--- config.mk ---
export PLATFORM = ihp-sg13g2
export DESIGN_NAME = csr_apb_sequencer
export DESIGN_NICKNAME = d
export VERILOG_FILES = /design/src/rtl/csr_apb_pkg.sv /design/src/rtl/csr_wait_counter.sv /design/src/rtl/csr_apb_sequencer.sv
export SDC_FILE = /design/constraint.sdc
export NUM_CORES = 1
export LEC_CHECK = 0
export BUFFER_PORTS_ARGS = -buffer_cell sg13g2_buf_4
export CORE_MARGIN = 18
export CORE_UTILIZATION = 50
export CTS_CLUSTER_SIZE = 7
export DETAILED_ROUTE_END_ITERATION = 8
export GPL_ROUTABILITY_DRIVEN = 0
export HOLD_SLACK_MARGIN = 0.05
export PLACE_DENSITY = 0.92
export SKIP_CTS_REPAIR_TIMING = 1
export SYNTH_ARGS = -nofsm -noshare
export SYNTH_HDL_FRONTEND = slang
export SYNTH_SLANG_ARGS = --single-unit
--- constraint.sdc ---
create_clock -name clk -period 3 [get_ports clk]
set_clock_uncertainty 0.05 [all_clocks]
set_input_delay 0.3 -clock clk [delete_from_list [all_inputs] [get_ports clk]]
set_output_delay 0.3 -clock clk [all_outputs]
set_load 0.005 [all_outputs]
--- src/rtl/csr_apb_pkg.sv ---
// Shared constants and FSM encoding for the ALU CSR APB sequencer.
package csr_apb_pkg;

  localparam int unsigned ADDR_CTRL   = 'h00;
  localparam int unsigned ADDR_DATA0  = 'h04;
  localparam int unsigned ADDR_DATA1  = 'h08;
  localparam int unsigned ADDR_RESULT = 'h0C;
  localparam int unsigned ADDR_STATUS = 'h10;

  localparam int unsigned START_BIT = 0;

  typedef enum logic [1:0] {
    IDLE,
    PUSH_WAIT,
    RD_WAIT,
    RD_DONE
  } state_t;

endpackage

--- src/rtl/csr_wait_counter.sv ---
// Clearable up-counter with a terminal-count compare, shared by the push-timeout and read-latency paths.
module csr_wait_counter #(
  parameter int CNT_W = 5
) (
  input  logic             clk,
  input  logic             rst,
  input  logic             clr,
  input  logic             inc,
  input  logic [CNT_W-1:0] term,
  output logic             tc
);

  logic [CNT_W-1:0] count;

  always_ff @(posedge clk) begin
    if (rst || clr) begin
      count <= '0;
    end else if (inc) begin
      count <= count + CNT_W'(1);
    end
  end

  assign tc = (count == term);

endmodule

--- src/rtl/csr_apb_sequencer.sv ---
// APB slave controller for the ALU CSR bank: register enables, FIFO_IN push and FIFO_OUT pop sequencing.
module csr_apb_sequencer
  import csr_apb_pkg::*;
#(
  parameter int APB_BUS_SIZE   = 32,
  parameter int ADDR_SIZE      = 5,
  parameter int FIFO_OUT_WIDTH = 25,
  parameter int PUSH_TIMEOUT   = 16,
  parameter int RD_LAT         = 2
) (
  input  logic                      clk,
  input  logic                      rst,
  input  logic                      psel,
  input  logic                      penable,
  input  logic                      pwrite,
  input  logic [ADDR_SIZE-1:0]      paddr,
  input  logic [APB_BUS_SIZE-1:0]   pwdata,
  output logic [APB_BUS_SIZE-1:0]   prdata,
  output logic                      pready,
  output logic                      pslverr,
  input  logic                      full_in,
  input  logic                      empty_out,
  input  logic [FIFO_OUT_WIDTH-1:0] final_result,
  input  logic [FIFO_OUT_WIDTH-1:0] fifo_out_status,
  output logic                      en_ctrl,
  output logic                      en_data0,
  output logic                      en_data1,
  output logic                      w_en_in,
  output logic                      r_en_out
);

  localparam int CNT_MAX = (PUSH_TIMEOUT > RD_LAT) ? PUSH_TIMEOUT : RD_LAT;
  localparam int CNT_W   = $clog2(CNT_MAX) + 1;

  state_t                  state, state_nxt;
  logic [APB_BUS_SIZE-1:0] rdata_q;
  logic                    done_q;
  logic                    capture;
  logic                    cnt_clr, cnt_inc, cnt_tc;
  logic [CNT_W-1:0]        cnt_term;
  logic                    access;
  logic                    hit_ctrl, hit_data0, hit_data1, hit_result, hit_status;
  logic                    unused_pwdata;

  assign unused_pwdata = ^pwdata;

  assign hit_ctrl   = (paddr == ADDR_SIZE'(ADDR_CTRL));
  assign hit_data0  = (paddr == ADDR_SIZE'(ADDR_DATA0));
  assign hit_data1  = (paddr == ADDR_SIZE'(ADDR_DATA1));
  assign hit_result = (paddr == ADDR_SIZE'(ADDR_RESULT));
  assign hit_status = (paddr == ADDR_SIZE'(ADDR_STATUS));

  // done_q masks a held access phase after completion so strobes never re-fire
  assign access = psel && penable && !done_q;

  csr_wait_counter #(
    .CNT_W(CNT_W)
  ) u_wait_counter (
    .clk (clk),
    .rst (rst),
    .clr (cnt_clr),
    .inc (cnt_inc),
    .term(cnt_term),
    .tc  (cnt_tc)
  );

  always_ff @(posedge clk) begin
    if (rst) begin
      state   <= IDLE;
      rdata_q <= '0;
      done_q  <= 1'b0;
    end else begin
      state <= state_nxt;
      if (capture) begin
        rdata_q <= APB_BUS_SIZE'(final_result);
      end
      if (!(psel && penable)) begin
        done_q <= 1'b0;
      end else if (pready) begin
        done_q <= 1'b1;
      end
    end
  end

  always_comb begin
    state_nxt = state;
    prdata    = '0;
    pready    = 1'b0;
    pslverr   = 1'b0;
    en_ctrl   = 1'b0;
    en_data0  = 1'b0;
    en_data1  = 1'b0;
    w_en_in   = 1'b0;
    r_en_out  = 1'b0;
    cnt_clr   = 1'b0;
    cnt_inc   = 1'b0;
    cnt_term  = CNT_W'(PUSH_TIMEOUT - 1);
    capture   = 1'b0;
    case (state)
      IDLE: begin
        if (access) begin
          if (pwrite) begin
            if (hit_ctrl) begin
              en_ctrl = 1'b1;
              if (pwdata[START_BIT]) begin
                cnt_clr   = 1'b1;
                state_nxt = PUSH_WAIT;
              end else begin
                pready = 1'b1;
              end
            end else if (hit_data0) begin
              en_data0 = 1'b1;
              pready   = 1'b1;
            end else if (hit_data1) begin
              en_data1 = 1'b1;
              pready   = 1'b1;
            end else begin
              pready  = 1'b1;
              pslverr = 1'b1;
            end
          end else if (hit_result) begin
            if (empty_out) begin
              pready  = 1'b1;
              pslverr = 1'b1;
            end else begin
              r_en_out  = 1'b1;
              cnt_clr   = 1'b1;
              state_nxt = RD_WAIT;
            end
          end else if (hit_status) begin
            pready = 1'b1;
            prdata = APB_BUS_SIZE'(fifo_out_status);
          end else if (hit_ctrl || hit_data0 || hit_data1) begin
            pready = 1'b1;
          end else begin
            pready  = 1'b1;
            pslverr = 1'b1;
          end
        end
      end
      PUSH_WAIT: begin
        if (!full_in) begin
          w_en_in   = 1'b1;
          pready    = 1'b1;
          state_nxt = IDLE;
        end else if (cnt_tc) begin
          // timed out: start bit stays set in CTRL, software must rewrite it
          pready    = 1'b1;
          pslverr   = 1'b1;
          state_nxt = IDLE;
        end else begin
          cnt_inc = 1'b1;
        end
      end
      RD_WAIT: begin
        cnt_term = CNT_W'(RD_LAT - 1);
        cnt_inc  = 1'b1;
        if (cnt_tc) begin
          capture   = 1'b1;
          state_nxt = RD_DONE;
        end
      end
      RD_DONE: begin
        pready    = 1'b1;
        prdata    = rdata_q;
        state_nxt = IDLE;
      end
      default: state_nxt = IDLE;
    endcase
    if (rst) begin
      state_nxt = IDLE;
      prdata    = '0;
      pready    = 1'b0;
      pslverr   = 1'b0;
      en_ctrl   = 1'b0;
      en_data0  = 1'b0;
      en_data1  = 1'b0;
      w_en_in   = 1'b0;
      r_en_out  = 1'b0;
      capture   = 1'b0;
    end
  end

endmodule

==> results of run 1 <==
==> cell type report <==
type	count	area, µm²
Sequential cell	33	1620
Fill cell	327	1700
Tie cell	40	290
Multi-Input combinational cell	212	1910
Clock inverter	7	38.1
Clock buffer	9	131
Timing Repair Buffer	117	1530
Inverter	8	43.5
==> critical path: stages (launching register included) <==
cell and delay, ns:
dfrbpq_1 0.24, or2_1 0.21, nor4_2 0.27, buf_1 0.23, buf_1 0.20, a22oi_1 0.11, nor2_1 0.08, buf_4 0.11
==> stage by stage <==
step                utilization, %  hold WS (ns)  power (mW)  area (µm²)  worst slack, ns
finish                        76.6         0.185       0.902        5560            0.992
global placement              74.3         0.236       0.674        5390             1.12
global route                  76.6         0.171       0.930        5560            0.839
detailed placement            74.3         0.241       0.676        5390             1.08
floorplan                        -         0.228       0.625        4130             1.54
CTS                           76.6         0.178       0.903        5560             1.00
==> power by group <==
group | switching (mW) | total, mW | internal [mW]
Clock | 0.114 | 0.231 | 0.117
Sequential | 0.000280 | 0.595 | 0.595
Combinational | 0.0308 | 0.0761 | 0.0453
Total | 0.145 | 0.902 | 0.757
==> routing by layer <==
metal / vias to the layer above / routed length (µm) / global-route usage, % / part of all wire (%)
Metal5: - / 3 / 0 / 0.029
Metal1: 1242 / - / - / -
Metal2: 1129 / 5660 / 25.3 / 56
Metal3: 91 / 4020 / 12.5 / 39
Metal4: 2 / 504 / 0 / 4.9
==> synth_stat cells, types with 4 or more instances <==
| cell | count |
|---|---|
| a22oi_1 | 26 |
| inv_1 | 8 |
| or2_1 | 4 |
| dfrbpq_1 | 33 |
| and2_1 | 7 |
| nor4_1 | 6 |
| a21oi_1 | 34 |
| nand2_1 | 56 |
| nor2_1 | 34 |
| buf_1 | 21 |
| o21ai_1 | 9 |
| nor3_1 | 11 |
==> final timing paths <==
| check | end | depth (start not counted) |
|---|---|---|
| worst max-delay path | prdata[13] | 7 |
| worst min-delay path | state[0]$_SDFFE_PP0P_ | 2 |
| worst max register to register | rdata_q[13]$_SDFFE_PP0P_ | 7 |
| worst min register to register | rdata_q[20]$_SDFFE_PP0P_ | 2 |
==> flip-flops by register name (all words and copies together) (netlist names) <==
| register | cells |
|---|---|
| done_q | 1 |
| u_wait_counter.count | 5 |
| state | 2 |
| rdata_q | 25 |
==> layout by cell type, fill, tap and decap left out <==
cell	n
nor3_1	11
nand2_1	56
o21ai_1	9
or4_2	1
nand4_1	2
buf_4	103
a221oi_1	2
a21o_1	2
inv_1	15
nor2_1	34
nor4_2	2
nand2b_1	2
and4_1	1
tielo	7
or3_1	1
dfrbpq_1	33
nand3_1	3
a21oi_1	34
nand2b_2	1
nand3b_1	2
nor2b_1	2
or4_1	2
a22oi_1	26
tiehi	33
and3_1	2
and2_1	7
or2_1	4
buf_1	23
nor4_1	6
==> cells by family after synthesis <==
group / Yosys count / synth area share (%)
flops: 33 / 42.0
compound gates: 73 / 18.9
other cells: 2 / 0.377
simple gates: 139 / 30.8
buf+inv: 35 / 8.05
==> reports/summary.txt, run 1 <==
pin count of the biggest net entering global routing = 9
setup violators final = 0
area growth from synthesis to layout = 44.4%
worst slew slack as a fraction of its limit = 80.9%
dominant synthesized flop cell = dfrbpq_1
classification of the worst setup path = register to output pin
area fraction of the dominant cell type after synthesis = 42.0%
Reg2Reg Setup Slack = 1.39 ns
area of the die = 0.0153 mm²
CTS Root Buffer Type = buf_4
critical path capture point type = output pin
number of warnings issued by yosys = 1
deepest clock path buffer count = 2
vias in the first global route = 2390
tap cell count = 0
Vias per Instance = 5.78
beginning of the worst hold path = rst
share of the cycle needed by the critical path after routing = 66.9%
Worst Path Arrival = 1.66 ns
First DRT Iteration DRCs = 206
Leakage = 145 nW
post-synthesis instance area = 0.00385 mm²
number of diodes added for antenna fixing = 0
Worst EP required = 2.65 ns
Yosys reg bits = 33
fraction of layout cells with a size suffix above 1 = 25.1%
number of I/O port buffers = 94
effective utilization at floorplan = 53.0%
transition time at the pin with the least slew margin = 0.478 ns
VDD IR-drop max = 0.00193 V
post-synthesis cell count = 282
dominant cells by area after synthesis = dfrbpq_1 42%, nand2_1 11%, a21oi_1 8.0%
maximum fanout encountered on the critical timing path = 8
count of unique library cells instantiated by Yosys = 30
number of buffers created by CTS = 9
DP Cell Count = 410
routed length per instance = 23.9 µm
Max-cap violations = 0
Core Region = 0.00726 mm²
Setup TNS Final = 0 ns
detailed-placement wirelength estimate = 8360 µm
DR vias = 2464
maximum achievable frequency = 498 MHz
max-fanout violation count = 0
CTS clock-pin slew for the worst setup and hold paths = 0.04 ns
first-pass GRT wire length = 15700 µm
standard-cell rows = 22
TritonCTS Sinks = 33
final net count = 515
number of placed I/O pins = 133
total grt overflow = 0
overall track demand over capacity in global routing = 9.03%
final count of pins violating max slew = 0
Crit Reg-Reg Startpoint = state[1]$_SDFFE_PP0P_
power density normalized to cell area = 162 mW/mm²
TritonCTS clock tree = done
remaining antenna violation count = 0
unrepaired setup endpoints after global routing = no
routed wire length = 10200 µm
class of the most critical hold timing path = input pin to register
Final Instance Count excl. Fillers = 426
CP startpoint = state[0]$_SDFFE_PP0P_
status = complete, no violations
cell taking the most area after synthesis = dfrbpq_1
drc violations = 0
portion of the post-synthesis area used by sequential elements = 42.0%
floorplan die width = 124 µm
CTS HTree Levels = 3
Die Y-Extent = 124 µm
endpoints failing hold = 0
time the final worst path needs with I/O delays and setup = 2.01 ns
number of antenna violations at the first check in global routing = 0
Worst setup SP type = register
mean instance size in the synthesized netlist = 13.7 µm²
detailed-router iteration count before antenna repair = 4
clock insertion delay at the later pin of the skew report = 0.22 ns
Power figures use the tool's default switching activity.
==> run 2: changes to the inputs <==
--- a/config.mk
+++ b/config.mk
@@ -7,12 +7,12 @@
 export LEC_CHECK = 0
 export BUFFER_PORTS_ARGS = -buffer_cell sg13g2_buf_4
 export CORE_MARGIN = 18
-export CORE_UTILIZATION = 50
+export CORE_UTILIZATION = 47
 export CTS_CLUSTER_SIZE = 7
 export DETAILED_ROUTE_END_ITERATION = 8
 export GPL_ROUTABILITY_DRIVEN = 0
 export HOLD_SLACK_MARGIN = 0.05
-export PLACE_DENSITY = 0.92
+export PLACE_DENSITY = 0.88
 export SKIP_CTS_REPAIR_TIMING = 1
 export SYNTH_ARGS = -nofsm -noshare
 export SYNTH_HDL_FRONTEND = slang
==> constraint.sdc (replaced) <==
create_clock -name clk -period 2 [get_ports clk]
set_clock_uncertainty 0.05 [all_clocks]
set_input_delay 0.2 -clock clk [delete_from_list [all_inputs] [get_ports clk]]
set_output_delay 0.2 -clock clk [all_outputs]
set_load 0.005 [all_outputs]
==> reports/summary.txt, run 2 (synthesized netlist as in run 1, its figures left out) <==
fraction of Metal2 tracks used by global routing = 24.9%
number of diodes added for antenna fixing = 0
drc violations = 0
CP max stage cell = nor4_2
Vias per Instance = 5.57
DR vias = 2373
number of flip-flops under the largest register name = 25
Die Y-Extent = 127 µm
standard-cell rows = 23
Metal3 Track Usage GR = 11.5%
final net count = 515
number of placed I/O pins = 133
number of antenna violations at the first check in global routing = 0
most used cells in the layout excluding fill and tap cells = 103 x buf_4, 56 x nand2_1, 34 x nor2_1, 34 x a21oi_1
maximum fanout encountered on the critical timing path = 8
VDD IR-drop max = 0.00191 V
Clk network pwr share = 25.3%
fill cell instance count of the final layout = 376
unrepaired setup endpoints after global routing = no
TritonCTS clock tree = done
pin count of the biggest net entering global routing = 9
class of the most critical hold timing path = input pin to register
setup violators final = 0
number of I/O port buffers = 94
deepest clock path buffer count = 2
time the final worst path needs with I/O delays and setup = 1.80 ns
area of the die = 0.0160 mm²
classification of the worst setup path = register to output pin
peak per-stage delay on the critical path = 0.36 ns
Worst Path Arrival = 1.55 ns
CTS clock-pin slew for the worst setup and hold paths = 0.05 ns
area growth from synthesis to layout = 44.4%
TritonCTS Sinks = 33
Most flops, register = rdata_q
max-fanout violation count = 0
Metal4 GRT Util = 0%
cell chain of the critical path = nand3b_1 > nor4_2 > buf_1 > a22oi_1 > nor2_1 > buf_4
share of the cycle needed by the critical path after routing = 89.8%
vias in the first global route = 2265
area occupied by multi-input gates = 0.00191 mm²
overall track demand over capacity in global routing = 8.66%
biggest registers after layout = rdata_q: 25 flops, u_wait_counter.count: 5 flops, state: 2 flops
CTS Root Buffer Type = buf_4
critical path capture point type = output pin
detailed-router iteration count before antenna repair = 4
maximum achievable frequency = 557 MHz
Max-cap violations = 0
routed wire length = 10000 µm
final count of pins violating max slew = 0
floorplan die width = 127 µm
number of buffers created by CTS = 9
clock insertion delay at the later pin of the skew report = 0.22 ns
tap cell count = 0
Core Region = 0.00785 mm²
Comb power frac = 8.4%
switching power total = 211 µW
total grt overflow = 0
First DRT Iteration DRCs = 182
Register Area = 0.00162 mm²
internal power = 1.13 mW
detailed-placement wirelength estimate = 8360 µm
CTS HTree Levels = 3
cell class contributing the biggest share of worst-path delay = simple AND/OR/NAND/NOR gates
count of buffer and inverter cells on the critical path = 2
total design power = 1.35 mW
endpoints failing hold = 0
switching part of the total = 15.7%
status = complete, no violations
first-pass GRT wire length = 15500 µm
fraction of layout cells with a size suffix above 1 = 25.4%
Leakage = 180 nW
part of the total power dissipated in sequential elements = 66.3%
worst slew slack as a fraction of its limit = 81.1%
commonest non-fill, non-tap cell in the layout = buf_4
transition time at the pin with the least slew margin = 0.474 ns
Worst EP required = 1.75 ns
effective utilization at floorplan = 49.1%
Setup TNS Final = 0 ns
layer with the highest usage after global routing = Metal2
Worst setup SP type = register
remaining antenna violation count = 0
routed length per instance = 23.5 µm
power density normalized to cell area = 242 mW/mm²
run 2: stage by stage:
stage | instances | worst slack [ns] | utilization (%) | hold slack (ns) | instance area (µm²)
after floorplan | 320 | 0.716 | - | 0.228 | 4130
after global placement | 410 | 0.343 | 68.8 | 0.237 | 5400
after detailed placement | 410 | 0.375 | 68.8 | 0.242 | 5400
after CTS | 426 | 0.194 | 70.9 | 0.0849 | 5560
after global routing | 426 | 0.0334 | 70.9 | 0.0674 | 5560
final | 426 | 0.204 | 70.9 | 0.0962 | 5560
run 2: power groups by stage:
| stage | Clock (mW) | Sequential [mW] | Combinational, mW |
|---|---|---|---|
| after global placement | 0 | 0.903 | 0.108 |
| after floorplan | 0 | 0.903 | 0.0340 |
| after global routing | 0.378 | 0.891 | 0.122 |
| final | 0.341 | 0.892 | 0.113 |
| after detailed placement | 0 | 0.903 | 0.110 |
| after CTS | 0.347 | 0.892 | 0.111 |
run 2: per-layer routing:
layer   vias to the layer above  routed length, µm
Metal1                     1246                  -
Metal2                     1059               5670
Metal3                       68               3930
Metal4                        0                409
Metal5                        -                  0
run 2: cell type report:
class | count | share of cell area [%]
Tie cell | 40 | 5.22
Sequential cell | 33 | 29.1
Timing Repair Buffer | 117 | 27.6
Clock buffer | 9 | 2.35
Inverter | 8 | 0.783
Multi-Input combinational cell | 212 | 34.4
Clock inverter | 7 | 0.685
run 2: worst paths after layout:
path                       startpoint                       end  slack (ns)  depth (start not counted)
max               done_q$_SDFFE_PP0P_                 prdata[1]        0.20                          6
max reg2reg     state[1]$_SDFFE_PP0P_  rdata_q[24]$_SDFFE_PP0P_        0.50                          6
min                  final_result[21]  rdata_q[21]$_SDFFE_PP0P_         0.1                          3
min reg2reg  rdata_q[15]$_SDFFE_PP0P_  rdata_q[15]$_SDFFE_PP0P_        0.25                          2
run 2: worst reg2reg max path, stage by stage, from the launching register on:
cell and delay (ns):
dfrbpq_1 0.19, buf_1 0.16, nand2b_2 0.17, nor4_2 0.37, buf_1 0.24, nand2_1 0.11
a21oi_1 0.08
